[src/rtl/dmem_responder.sv]
// Data-port responder: turns single-cycle core loads/stores into valid/ready
// backing-memory transactions, with a one-word last-read buffer for repeat reads.
module dmem_responder #(
  parameter int MEM_AW = 30,
  parameter int CNT_W  = 32
) (
  input  logic              clk,
  input  logic              reset,
  input  logic [31:0]       dcache_addr,
  input  logic              dcache_re,
  input  logic [3:0]        dcache_we,
  input  logic [31:0]       dcache_din,
  output logic [31:0]       dcache_dout,
  output logic              stall,
  output logic              mem_req_valid,
  input  logic              mem_req_ready,
  output logic              mem_req_rw,
  output logic [MEM_AW-1:0] mem_req_addr,
  output logic [31:0]       mem_req_data,
  output logic [3:0]        mem_req_mask,
  input  logic              mem_resp_valid,
  input  logic [31:0]       mem_resp_data,
  output logic [CNT_W-1:0]  stall_cycles
);

  localparam logic [1:0] IDLE    = 2'd0;
  localparam logic [1:0] RD_REQ  = 2'd1;
  localparam logic [1:0] RD_WAIT = 2'd2;
  localparam logic [1:0] WR_REQ  = 2'd3;

  logic [1:0]        r_state;
  logic [MEM_AW-1:0] r_req_addr;
  logic [31:0]       r_req_data;
  logic [3:0]        r_req_mask;
  logic              r_req_rw;
  logic [31:0]       r_dout;
  logic              r_buf_valid;
  logic [MEM_AW-1:0] r_buf_tag;
  logic [31:0]       r_buf_data;
  logic [CNT_W-1:0]  r_stall_cycles;

  logic [MEM_AW-1:0] w_word_addr;
  logic              w_tag_hit;
  logic [31:0]       w_merged;
  logic              w_unused;

  assign w_word_addr = dcache_addr[MEM_AW+1:2];
  assign w_tag_hit   = r_buf_valid && (r_buf_tag == w_word_addr);
  assign w_unused    = ^dcache_addr[1:0];

  // Write-through merge of the store's enabled byte lanes into the buffered word.
  genvar gi;
  generate
    for (gi = 0; gi < 4; gi++) begin : g_merge
      assign w_merged[8*gi +: 8] = dcache_we[gi] ? dcache_din[8*gi +: 8]
                                                 : r_buf_data[8*gi +: 8];
    end
  endgenerate

  always_ff @(posedge clk or negedge reset) begin
    if (!reset) begin
      r_state     <= IDLE;
      r_req_addr  <= '0;
      r_req_data  <= '0;
      r_req_mask  <= '0;
      r_req_rw    <= 1'b0;
      r_dout      <= '0;
      r_buf_valid <= 1'b0;
      r_buf_tag   <= '0;
      r_buf_data  <= '0;
    end else begin
      case (r_state)
        IDLE: begin
          if (dcache_we != 4'h0) begin
            r_state    <= WR_REQ;
            r_req_rw   <= 1'b1;
            r_req_addr <= w_word_addr;
            r_req_data <= dcache_din;
            r_req_mask <= dcache_we;
            if (w_tag_hit) r_buf_data <= w_merged;
          end else if (dcache_re) begin
            if (w_tag_hit) begin
              r_dout <= r_buf_data;
            end else begin
              r_state    <= RD_REQ;
              r_req_rw   <= 1'b0;
              r_req_addr <= w_word_addr;
              r_req_mask <= 4'h0;
            end
          end
        end
        RD_REQ: if (mem_req_ready) r_state <= RD_WAIT;
        RD_WAIT: begin
          if (mem_resp_valid) begin
            r_state     <= IDLE;
            r_dout      <= mem_resp_data;
            r_buf_data  <= mem_resp_data;
            r_buf_tag   <= r_req_addr;
            r_buf_valid <= 1'b1;
          end
        end
        WR_REQ: if (mem_req_ready) r_state <= IDLE;
        default: r_state <= IDLE;
      endcase
    end
  end

  always_ff @(posedge clk or negedge reset) begin
    if (!reset) begin
      r_stall_cycles <= '0;
    end else if ((r_state != IDLE) && !(&r_stall_cycles)) begin
      r_stall_cycles <= r_stall_cycles + {{(CNT_W-1){1'b0}}, 1'b1};
    end
  end

  // Valid is decoded from state so an asynchronous reset drops it at once.
  assign stall         = (r_state != IDLE);
  assign mem_req_valid = (r_state == RD_REQ) || (r_state == WR_REQ);
  assign mem_req_rw    = r_req_rw;
  assign mem_req_addr  = r_req_addr;
  assign mem_req_data  = r_req_data;
  assign mem_req_mask  = r_req_mask;
  assign dcache_dout   = r_dout;
  assign stall_cycles  = r_stall_cycles;

endmodule
[config.mk]
export PLATFORM = asap7
export DESIGN_NAME = dmem_responder
export DESIGN_NICKNAME = d
export VERILOG_FILES = /design/src/rtl/dmem_responder.sv
export SDC_FILE = /design/constraint.sdc
export NUM_CORES = 1
export LEC_CHECK = 0
export BUFFER_PORTS_ARGS = -buffer_cell BUFx2_ASAP7_75t_R
export CORE_MARGIN = 1
export CORE_UTILIZATION = 52
export CORNER = WC
export CTS_CLUSTER_SIZE = 20
export DETAILED_ROUTE_END_ITERATION = 7
export PLACE_DENSITY = 0.79
export SYNTH_ARGS = -nofsm -noshare
export SYNTH_HDL_FRONTEND = slang
export SYNTH_SLANG_ARGS = --single-unit
[constraint.sdc]
# times in ps, capacitances in fF
create_clock -name clk -period 540 [get_ports clk]
set_input_delay 108 -clock clk [delete_from_list [all_inputs] [get_ports clk]]
set_output_delay 108 -clock clk [all_outputs]
set_load 2 [all_outputs]
[asap7_excerpts/config.mk]
# Excerpt of asap7/config.mk
# The design's config.mk overrides what is set with ?=.
export DONT_USE_CELLS          = *x1p*_ASAP7* *xp*_ASAP7*
export DONT_USE_CELLS          += SDF* ICG*
export PLACE_DENSITY ?= 0.60
export MIN_ROUTING_LAYER       ?= M2
export MIN_CLK_ROUTING_LAYER   ?= M4
export MAX_ROUTING_LAYER       ?= M7
[asap7_excerpts/tech.lef]
# Excerpt of asap7/lef/asap7_tech_1x_201209.lef
LAYER M2
  TYPE ROUTING ;
  DIRECTION HORIZONTAL ;
  WIDTH 0.018 ;
  PITCH 0.045 0.036 ;
END M2
LAYER M3
  TYPE ROUTING ;
  DIRECTION VERTICAL ;
  PITCH 0.036 ;
  WIDTH 0.018 ;
END M3
LAYER M4
  TYPE ROUTING ;
  DIRECTION HORIZONTAL ;
  PITCH 0.048 ;
  WIDTH 0.024 ;
END M4
LAYER M5
  TYPE ROUTING ;
  DIRECTION VERTICAL ;
  PITCH 0.048 ;
  WIDTH 0.024 ;
END M5
LAYER M6
  TYPE ROUTING ;
  DIRECTION HORIZONTAL ;
  PITCH 0.064 ;
  WIDTH 0.032 ;
END M6
LAYER M7
  TYPE ROUTING ;
  DIRECTION VERTICAL ;
  PITCH 0.064 ;
  WIDTH 0.032 ;
  TYPE ROUTING ;
  DIRECTION VERTICAL ;
END M7
# Excerpt of asap7/lef/asap7sc7p5t_28_R_1x_220121a.lef
SITE asap7sc7p5t
  CLASS CORE ;
  SIZE 0.054 BY 0.270 ;
END asap7sc7p5t
[asap7_excerpts/setRC.tcl]
# Excerpt of asap7/setRC.tcl
# Resistance in kohm and capacitance in fF, per um of wire. Final timing uses extracted values instead.
set_layer_rc -layer M2 -resistance 4.62311E-02 -capacitance 1.84542E-01
set_layer_rc -layer M3 -resistance 3.63251E-02 -capacitance 1.53955E-01
set_layer_rc -layer M4 -resistance 2.03083E-02 -capacitance 1.89434E-01
set_layer_rc -layer M5 -resistance 1.93005E-02 -capacitance 1.71593E-01
set_layer_rc -layer M6 -resistance 1.18619E-02 -capacitance 1.76146E-01
set_layer_rc -layer M7 -resistance 1.25311E-02 -capacitance 1.47030E-01
set_wire_rc -signal -resistance 3.23151E-02 -capacitance 1.73323E-01
set_wire_rc -clock -resistance 5.13971E-02 -capacitance 1.44549E-01
[asap7_excerpts/cells.lib]
/* Parts of the Liberty data used for synthesis and timing (excerpt, values as in the source). It
   holds, for a selection of cell families, the type with the most instances after synthesis. Some
   cells of the worst setup path after layout are included. Delay tables are given for some arcs of
   that path, cut to the rows and columns near its slews and loads. Of an arc's conditions, only
   those that set its delay on the path are kept. Further tables are examples, with their first few
   index points only. Units and nominal conditions, the same in each file, are given once.
   Everything else is left out. */
/* asap7/lib/NLDM/asap7sc7p5t_AO_RVT_SS_nldm_211120.lib.gz */
library (asap7sc7p5t_AO_RVT_SS_nldm_211120) {
  delay_model : table_lookup;
  capacitive_load_unit (1,ff);
  leakage_power_unit : "1pW";
  time_unit : "1ps";
  voltage_unit : "1V";
  nom_temperature : 100;
  nom_voltage : 0.63;
  operating_conditions (PVT_0P63V_100C) {
    process : 1;
    temperature : 100;
    voltage : 0.63;
  }
  lu_table_template (delay_template_7x7_x1) {
    variable_1 : input_net_transition;
    variable_2 : total_output_net_capacitance;
  }
  power_lut_template (power_template_7x7_x1) {
    variable_1 : input_transition_time;
    variable_2 : total_output_net_capacitance;
  }
  cell (AO21x1_ASAP7_75t_R) {
    area : 0.08748;
    leakage_power () {
      value : 1595.57;
    }
    pin (Y) {
      direction : output;
      function : "(A1 * A2) + (B)";
      max_capacitance : 46.08;
      internal_power () {
        related_pin : "B";
        when : "(!A1 * !A2)";
        rise_power (power_template_7x7_x1) {
          index_1 ("5, 10, 20");
          index_2 ("0.72, 1.44");
          values ( \
            "0.0825674, 0.085276", \
            "0.0801757, 0.0829891", \
            "0.0757783, 0.0782676" \
          );
        }
      }
    }
    pin (A1) {
      direction : input;
      capacitance : 0.514506;
      rise_capacitance : 0.514506;
      fall_capacitance : 0.50706;
    }
    pin (A2) {
      direction : input;
      capacitance : 0.528252;
      rise_capacitance : 0.528014;
      fall_capacitance : 0.528252;
    }
    pin (B) {
      direction : input;
      capacitance : 0.529141;
      rise_capacitance : 0.525341;
      fall_capacitance : 0.529141;
    }
  }
  cell (AO22x1_ASAP7_75t_R) {
    area : 0.13122;
    pin (Y) {
      direction : output;
      function : "(A1 * A2) + (B1 * B2)";
      max_capacitance : 46.08;
      timing () {
        related_pin : "A1";
        timing_sense : positive_unate;
        timing_type : combinational;
        when : "(A2 * !B1 * B2)";
        cell_fall (delay_template_7x7_x1) {
          index_1 ("40, 80");
          index_2 ("0.72, 1.44");
          values ( \
            "46.8171, 51.878", \
            "55.3564, 60.5948" \
          );
        }
      }
    }
    pin (A1) {
      direction : input;
      capacitance : 0.347415;
      rise_capacitance : 0.347415;
      fall_capacitance : 0.346017;
    }
    pin (A2) {
      direction : input;
      capacitance : 0.380679;
      rise_capacitance : 0.378304;
      fall_capacitance : 0.380679;
    }
    pin (B1) {
      direction : input;
      capacitance : 0.36981;
      rise_capacitance : 0.36981;
      fall_capacitance : 0.365026;
    }
    pin (B2) {
      direction : input;
      capacitance : 0.395381;
      rise_capacitance : 0.395381;
      fall_capacitance : 0.395198;
    }
  }
  cell (AOI211x1_ASAP7_75t_R) {
    area : 0.17496;
    pin (Y) {
      direction : output;
      function : "(!A1 * !B * !C) + (!A2 * !B * !C)";
      max_capacitance : 46.08;
      timing () {
        related_pin : "B";
        timing_sense : negative_unate;
        timing_type : combinational;
        when : "(!A1 * A2 * !C)";
        cell_rise (delay_template_7x7_x1) {
          index_1 ("10, 20");
          index_2 ("0.72, 1.44");
          values ( \
            "20.5107, 27.4455", \
            "22.7881, 29.7859" \
          );
        }
      }
    }
    pin (A1) {
      direction : input;
      capacitance : 0.760731;
      rise_capacitance : 0.758134;
      fall_capacitance : 0.760731;
    }
    pin (A2) {
      direction : input;
      capacitance : 0.842862;
      rise_capacitance : 0.833361;
      fall_capacitance : 0.842862;
    }
    pin (B) {
      direction : input;
      capacitance : 0.820116;
      rise_capacitance : 0.811382;
      fall_capacitance : 0.820116;
    }
    pin (C) {
      direction : input;
      capacitance : 0.904409;
      rise_capacitance : 0.904409;
      fall_capacitance : 0.901558;
    }
  }
}
/* asap7/lib/NLDM/asap7sc7p5t_INVBUF_RVT_SS_nldm_220122.lib.gz */
library (asap7sc7p5t_INVBUF_RVT_SS_nldm_211120) {
  lu_table_template (delay_template_7x7_x1) {
    variable_1 : input_net_transition;
    variable_2 : total_output_net_capacitance;
  }
  cell (BUFx6f_ASAP7_75t_R) {
    area : 0.1458;
    pin (Y) {
      direction : output;
      function : "A";
      max_capacitance : 184.32;
      timing () {
        related_pin : "A";
        timing_sense : positive_unate;
        timing_type : combinational;
        cell_fall (delay_template_7x7_x1) {
          index_1 ("20, 40, 80");
          index_2 ("11.52, 23.04");
          values ( \
            "37.8381, 47.8333", \
            "44.7122, 54.6717", \
            "55.4354, 65.6246" \
          );
        }
      }
    }
    pin (A) {
      direction : input;
      capacitance : 1.11924;
      rise_capacitance : 1.11924;
      fall_capacitance : 1.11802;
    }
  }
  cell (INVx1_ASAP7_75t_R) {
    area : 0.04374;
    leakage_power () {
      value : 707.158;
    }
    pin (Y) {
      direction : output;
      function : "!A";
      max_capacitance : 46.08;
    }
    pin (A) {
      direction : input;
      capacitance : 0.578766;
      rise_capacitance : 0.578766;
      fall_capacitance : 0.578112;
    }
  }
}
/* asap7/lib/NLDM/asap7sc7p5t_SEQ_RVT_SS_nldm_220123.lib */
library (asap7sc7p5t_SEQ_RVT_SS_nldm_220123) {
  lu_table_template (delay_template_7x7) {
    variable_1 : input_net_transition;
    variable_2 : total_output_net_capacitance;
  }
  power_lut_template (passive_power_template_7x1) {
    variable_1 : input_transition_time;
  }
  cell (DFFASRHQNx1_ASAP7_75t_R) {
    area : 0.37908;
    leakage_power () {
      value : 4004.39;
    }
    pin (QN) {
      direction : output;
      function : "IQN";
      max_capacitance : 46.08;
      timing () {
        related_pin : "CLK";
        timing_sense : non_unate;
        timing_type : rising_edge;
        cell_fall (delay_template_7x7) {
          index_1 ("10, 20, 40");
          index_2 ("1.44, 2.88, 5.76");
          values ( \
            "91.5516, 105.75, 126.286", \
            "95.2297, 109.433, 129.978", \
            "102.134, 116.347, 136.878" \
          );
        }
      }
    }
    pin (CLK) {
      direction : input;
      capacitance : 0.433982;
      rise_capacitance : 0.433982;
      fall_capacitance : 0.433396;
      internal_power () {
        when : "(!D * !RESETN * !SETN * !QN)";
        rise_power (passive_power_template_7x1) {
          index_1 ("5, 10");
          values ( \
            "0.212268, 0.210696" \
          );
        }
      }
    }
    pin (D) {
      direction : input;
      capacitance : 0.527811;
      rise_capacitance : 0.527811;
      fall_capacitance : 0.521693;
    }
    pin (RESETN) {
      direction : input;
      capacitance : 0.704025;
      rise_capacitance : 0.704025;
      fall_capacitance : 0.701066;
    }
    pin (SETN) {
      direction : input;
      capacitance : 1.02641;
      rise_capacitance : 1.02641;
      fall_capacitance : 1.0259;
    }
    ff (IQN,IQNN) {
      clear : "!SETN";
      clocked_on : "CLK";
      next_state : "!D";
      preset : "!RESETN";
    }
  }
}
/* asap7/lib/NLDM/asap7sc7p5t_SIMPLE_RVT_SS_nldm_211120.lib.gz */
library (asap7sc7p5t_SIMPLE_RVT_SS_nldm_211120) {
  lu_table_template (delay_template_7x7_x1) {
    variable_1 : input_net_transition;
    variable_2 : total_output_net_capacitance;
  }
  cell (AND3x1_ASAP7_75t_R) {
    area : 0.08748;
    pin (Y) {
      direction : output;
      function : "(A * B * C)";
      max_capacitance : 46.08;
      timing () {
        related_pin : "C";
        timing_sense : positive_unate;
        timing_type : combinational;
        cell_fall (delay_template_7x7_x1) {
          index_1 ("20, 40, 80");
          index_2 ("0.72, 1.44");
          values ( \
            "27.5578, 31.6213", \
            "34.0864, 38.1808", \
            "43.0254, 47.39" \
          );
        }
      }
    }
    pin (A) {
      direction : input;
      capacitance : 0.548668;
      rise_capacitance : 0.547046;
      fall_capacitance : 0.548668;
    }
    pin (B) {
      direction : input;
      capacitance : 0.511133;
      rise_capacitance : 0.511133;
      fall_capacitance : 0.501984;
    }
    pin (C) {
      direction : input;
      capacitance : 0.510343;
      rise_capacitance : 0.510343;
      fall_capacitance : 0.499426;
    }
  }
  cell (OR3x1_ASAP7_75t_R) {
    area : 0.08748;
    pin (Y) {
      direction : output;
      function : "(A) + (B) + (C)";
      max_capacitance : 46.08;
      timing () {
        related_pin : "C";
        timing_sense : positive_unate;
        timing_type : combinational;
        cell_fall (delay_template_7x7_x1) {
          index_1 ("10, 20, 40");
          index_2 ("0.72, 1.44");
          values ( \
            "44.2832, 49.8127", \
            "46.2898, 51.8108", \
            "49.9615, 55.4759" \
          );
        }
      }
    }
    pin (A) {
      direction : input;
      capacitance : 0.549179;
      rise_capacitance : 0.549179;
      fall_capacitance : 0.548439;
    }
    pin (B) {
      direction : input;
      capacitance : 0.510903;
      rise_capacitance : 0.504309;
      fall_capacitance : 0.510903;
    }
    pin (C) {
      direction : input;
      capacitance : 0.511424;
      rise_capacitance : 0.50249;
      fall_capacitance : 0.511424;
    }
  }
  cell (OR5x1_ASAP7_75t_R) {
    area : 0.11664;
    pin (Y) {
      direction : output;
      function : "(A) + (B) + (C) + (D) + (E)";
      max_capacitance : 46.08;
      timing () {
        related_pin : "B";
        timing_sense : positive_unate;
        timing_type : combinational;
        cell_fall (delay_template_7x7_x1) {
          index_1 ("10, 20, 40");
          index_2 ("0.72, 1.44, 2.88, 5.76");
          values ( \
            "64.3206, 71.3741, 82.5929, 100.613", \
            "66.0854, 73.1558, 84.3325, 102.435", \
            "69.7528, 76.8357, 87.997, 106.074" \
          );
        }
      }
    }
    pin (A) {
      direction : input;
      capacitance : 0.483058;
      rise_capacitance : 0.483058;
      fall_capacitance : 0.480976;
    }
    pin (B) {
      direction : input;
      capacitance : 0.434739;
      rise_capacitance : 0.428503;
      fall_capacitance : 0.434739;
    }
    pin (C) {
      direction : input;
      capacitance : 0.433194;
      rise_capacitance : 0.425076;
      fall_capacitance : 0.433194;
    }
    pin (D) {
      direction : input;
      capacitance : 0.434474;
      rise_capacitance : 0.424912;
      fall_capacitance : 0.434474;
    }
    pin (E) {
      direction : input;
      capacitance : 0.47167;
      rise_capacitance : 0.461119;
      fall_capacitance : 0.47167;
    }
  }
}
* The excerpt's cells in the synthesized netlist
** Instances and area
- DFFASRHQNx1 :: count 196, total area 74.300 µm²
- INVx1 :: count 171, total area 7.480 µm²
- AO21x1 :: count 98, total area 8.573 µm²
- AND3x1 :: count 95, total area 8.311 µm²
- AOI211x1 :: count 64, total area 11.197 µm²
- OR3x1 :: count 17, total area 1.487 µm²
- OR5x1 :: count 9, total area 1.050 µm²
- AO22x1 :: count 2, total area 0.262 µm²
- BUFx6f :: count 1, total area 0.146 µm²
- types not in the excerpt (23) :: count 495, total area 50.928 µm²
- all cells :: count 1148, total area 163.733 µm²

* Slew, load and delay along the final worst setup path
Loads are pin plus wire capacitance. Wire resistance can move a delay away from a plain table lookup.
** Launch
- Kind :: register to register
- Launch clock arrival :: 127.7 ps
** Arc by arc
- DFFASRHQNx1 :: pins CLK to QN, edge in and out rise to fall, wire delay to the input 0.0 ps, slew at the input 27.6 ps, fanout 3, output load 2.44 fF, cell delay 107.6 ps
- AO22x1 :: pins A1 to Y, edge in and out fall to fall, wire delay to the input 0.2 ps, slew at the input 56.1 ps, fanout 1, output load 0.58 fF, cell delay 49.2 ps
- OR5x1 :: pins B to Y, edge in and out fall to fall, wire delay to the input 0.1 ps, slew at the input 16.6 ps, fanout 2, output load 1.77 fF, cell delay 75.1 ps
- OR3x1 :: pins C to Y, edge in and out fall to fall, wire delay to the input 0.1 ps, slew at the input 38.0 ps, fanout 2, output load 1.37 fF, cell delay 54.5 ps
- OR4x2 :: pins C to Y, edge in and out fall to fall, wire delay to the input 0.1 ps, slew at the input 25.5 ps, fanout 5, output load 5.25 fF, cell delay 89.8 ps
- BUFx6f :: pins A to Y, edge in and out fall to fall, wire delay to the input 0.8 ps, slew at the input 49.9 ps, fanout 24, output load 19.34 fF, cell delay 49.5 ps
- AND3x1 :: pins C to Y, edge in and out fall to fall, wire delay to the input 9.7 ps, slew at the input 54.1 ps, fanout 1, output load 0.98 fF, cell delay 38.7 ps
- AOI211x1 :: pins B to Y, edge in and out fall to rise, wire delay to the input 0.1 ps, slew at the input 17.0 ps, fanout 1, output load 0.97 fF, cell delay 24.5 ps
** At the end point
- Arrival time :: 627.7 ps
- Required time :: 630.1 ps
- Path slack :: 2.4 ps

==> flow_summary.yaml <==
final_layout:
  antennaDiodeCount: 0
  syn_to_final_growth_pct: 21.9
  fin_nets: 1690
  final_area_um2: 200
  fin_cells: 1728
  n_fill_cell: 1619
  drive_above_1_share_pct: 33.0
global_route:
  grt_pass1_vias: 11500
  grt_usage_pct: 11.6
  grt_pass1_wl_um: 5840
  grt_max_degree: 64
  grt_overflow: 0
timing:
  relSlewSlack_pct: 31.2
  max_freq_mhz: 1860
  min_period_ps: 538
  tightest_slew_ps: 220
  finalCritPeriodShare_pct: 99.6
  setup_violations: 0
  rsz0062_at_grt: "yes"
  final.setup_skew_ps: 9.60
  slew_violations: 0
  hold_violations: 0
drt:
  drtPass1Iterations: 4
  drc: 0
  wl_per_cell_um: 2.21
  drt_wl_total_um: 3820
  drt_iter0_drc: 350
  ant_nets: 0
  vias: 12700
  viasPerCell: 7.33
place:
  dp_hpwl_um: 2710
  gp_congestion: 0.567
  post_dp_cell_area_um2: 193
  dp_cells: 1692
  numPortBuffers: 235
cts:
  cts-htree-levels: 4
  clk_pin_slew_ps: 30
  ctsLongestPathBuffers: 2
  cts.sink_count: 196
  cts_tree: "built"
  cts_buffers: 17
  clk_latency_ps: 129
  cts-root-buf: "BUFx4"
logic_synthesis:
  yosys.area_share.simple_pct: 21.3
  synth_comb_area_leader: "simple AND/OR/NAND/NOR gates"
  synth_area_leaders: "DFFASRHQNx1, AOI211x1, AO21x1"
  synth_xor_area_share_pct: 3.78
  synth_top_area_share_pct: 45.4
  syn-cell-area_um2: 164
  synth_async_sr_flop_share_pct: 100
  avgSynthCellArea_um2: 0.143
  synth_cells: 1148
  yosysUniqueCellTypes: 32
  synth.largest_area_cell: "DFFASRHQNx1"
  synthFlopType: "DFFASRHQNx1"
  synthAdderAreaFrac_pct: 0
  synth-seq-cells: 196
  synth_compound_area_share_pct: 21.2
  synth-seq-area-share_pct: 45.4
  synth-warning-count: 1
floorplan:
  dieArea_um2: 390
  start_util_pct: 52.7
  die_h_um: 19.7
  fp.dieW_um: 19.7
  core_area_um2: 311
  rows: 65
  num_io_pins: 238
status:
  outcome: "completed"
critical_path:
  start_kind: "flip-flop"
  critical_path_required_ps: 630
  arrival_ps: 628
  cp-end-kind: "flip-flop"
  critPathKind: "reg2reg"
  crit_fanout: 24
flow_run:
  max_cap_viol_count: 0
pwr:
  power.density_mw_per_mm2: 9610
  p_leak_nw: 1860
  max-vdd-ir-drop_uv: 3320
min_path:
  min_path_type: "in2reg"
## critical path: stages (launching register included)
cell         delay (ps)
DFFASRHQNx1         108
AO22x1               49
OR5x1                75
OR3x1                55
OR4x2                90
BUFx6f               49
AND3x1               39
AOI211x1             24
## report_power, final
group	switching, W	internal [W]
clock network	0.000130	0.000136
registers	0.000105	0.000523
logic	0.000511	0.000511
## layout by cell type, fill, tap and decap left out, drive strengths merged
cell         n
BUF        328
DFFASRHQN  196
TIEHI      196
INV        178
AO21        98
AND3        95
AND2        77
NAND2       69
AOI211      64
NOR2        46
XNOR2       36
AO221       35
OA21        34
OA211       33
AND5        32
OR3         17
OR4         16
OR5         10
OR2          8
OAI22        7
OAI21        7
NOR3         5
AOI21        3
CKINVDC      3
AO22         2
XOR2         2
AND4         1
## state kept, by name, indices dropped and copies added (netlist names), 2 cells and up
register	count
stall_cycles	32
r_buf_tag	30
r_buf_data	32
mem_req_addr	30
r_state	2
mem_req_mask	4
dcache_dout	32
mem_req_data	32
## cell type report
type	count	area (µm²)	share of cell area [%]
Clock buffer	22	4.23	2.12
Tie cell	196	8.57	4.30
Sequential cell	196	74.3	37.2
Inverter	171	7.51	3.76
Timing Repair Buffer	306	23.8	11.9
Tap cell	130	3.79	1.90
Clock inverter	10	1.65	0.825
Multi-Input combinational cell	697	75.7	37.9
## through the flow
stage               setup TNS (ps)  setup slack, ps  power, W  hold slack [ps]  utilization [%]
CTS                              0             1.26   0.00192             6.93             64.1
global route                 -91.9            -6.82   0.00199             1.75             64.2
global placement             -1158            -16.9   0.00163             81.3             62.2
detailed placement           -1278            -19.0   0.00165             80.7             62.2
finish                           0             2.37   0.00192             8.90             64.2
floorplan                        0             14.8   0.00143             78.0                -
## cells by family (layout without fill, tap and decap cells)
logic type | count (synthesis) | count (layout)
AOI/OAI and AO/OA | 283 | 283
xor gates and xnor gates | 38 | 38
DFF | 196 | 196
buffers and inverters | 254 | 509
other | 1 | 196
and+or+nand+nor | 376 | 376
## repair_timing
item                                    4_1_cts  5_1_grt
endpoints found under the hold margin        47        0
setup buffers                                 1        2
gates resized for setup                       2        3
hold buffers                                  1        0
endpoints found under the setup margin        1       91
## layer usage
metal,up-vias,routed length [µm],global-route usage (%),share of wire [%]
M6,2,0,0,0
M4,146,534,3.72,14
M5,2,132,2.82,3.5
M2,6837,1330,27.6,35
M7,-,4,0.116,0.10
M1,4606,-,-,-
M3,1070,1820,22.8,48
## worst paths after layout
kind,start,to,slack (ps),cells after the start
setup reg to reg,r_buf_tag[11],dcache_dout[26],2,7
max in group asynchronous,reset,mem_req_data[30],343,3
min in group asynchronous,reset,mem_req_addr[18],15,2
setup / recovery,r_buf_tag[11],dcache_dout[26],2,7
hold reg to reg,r_buf_valid,r_buf_valid,83,1
hold / removal,dcache_din[20],mem_req_data[20],9,2
## cells in the mapped netlist (all sizes together) (16+ instances only)
library cell / instances
NOR2: 46
BUF: 83
INV: 171
NAND2: 69
AOI211: 64
AO21: 98
AND5: 32
AND3: 95
OA211: 33
AND2: 77
AO221: 35
OR4: 16
XNOR2: 36
OA21: 34
DFFASRHQN: 196
OR3: 17
No activity file was read; power rests on OpenSTA's default activity.
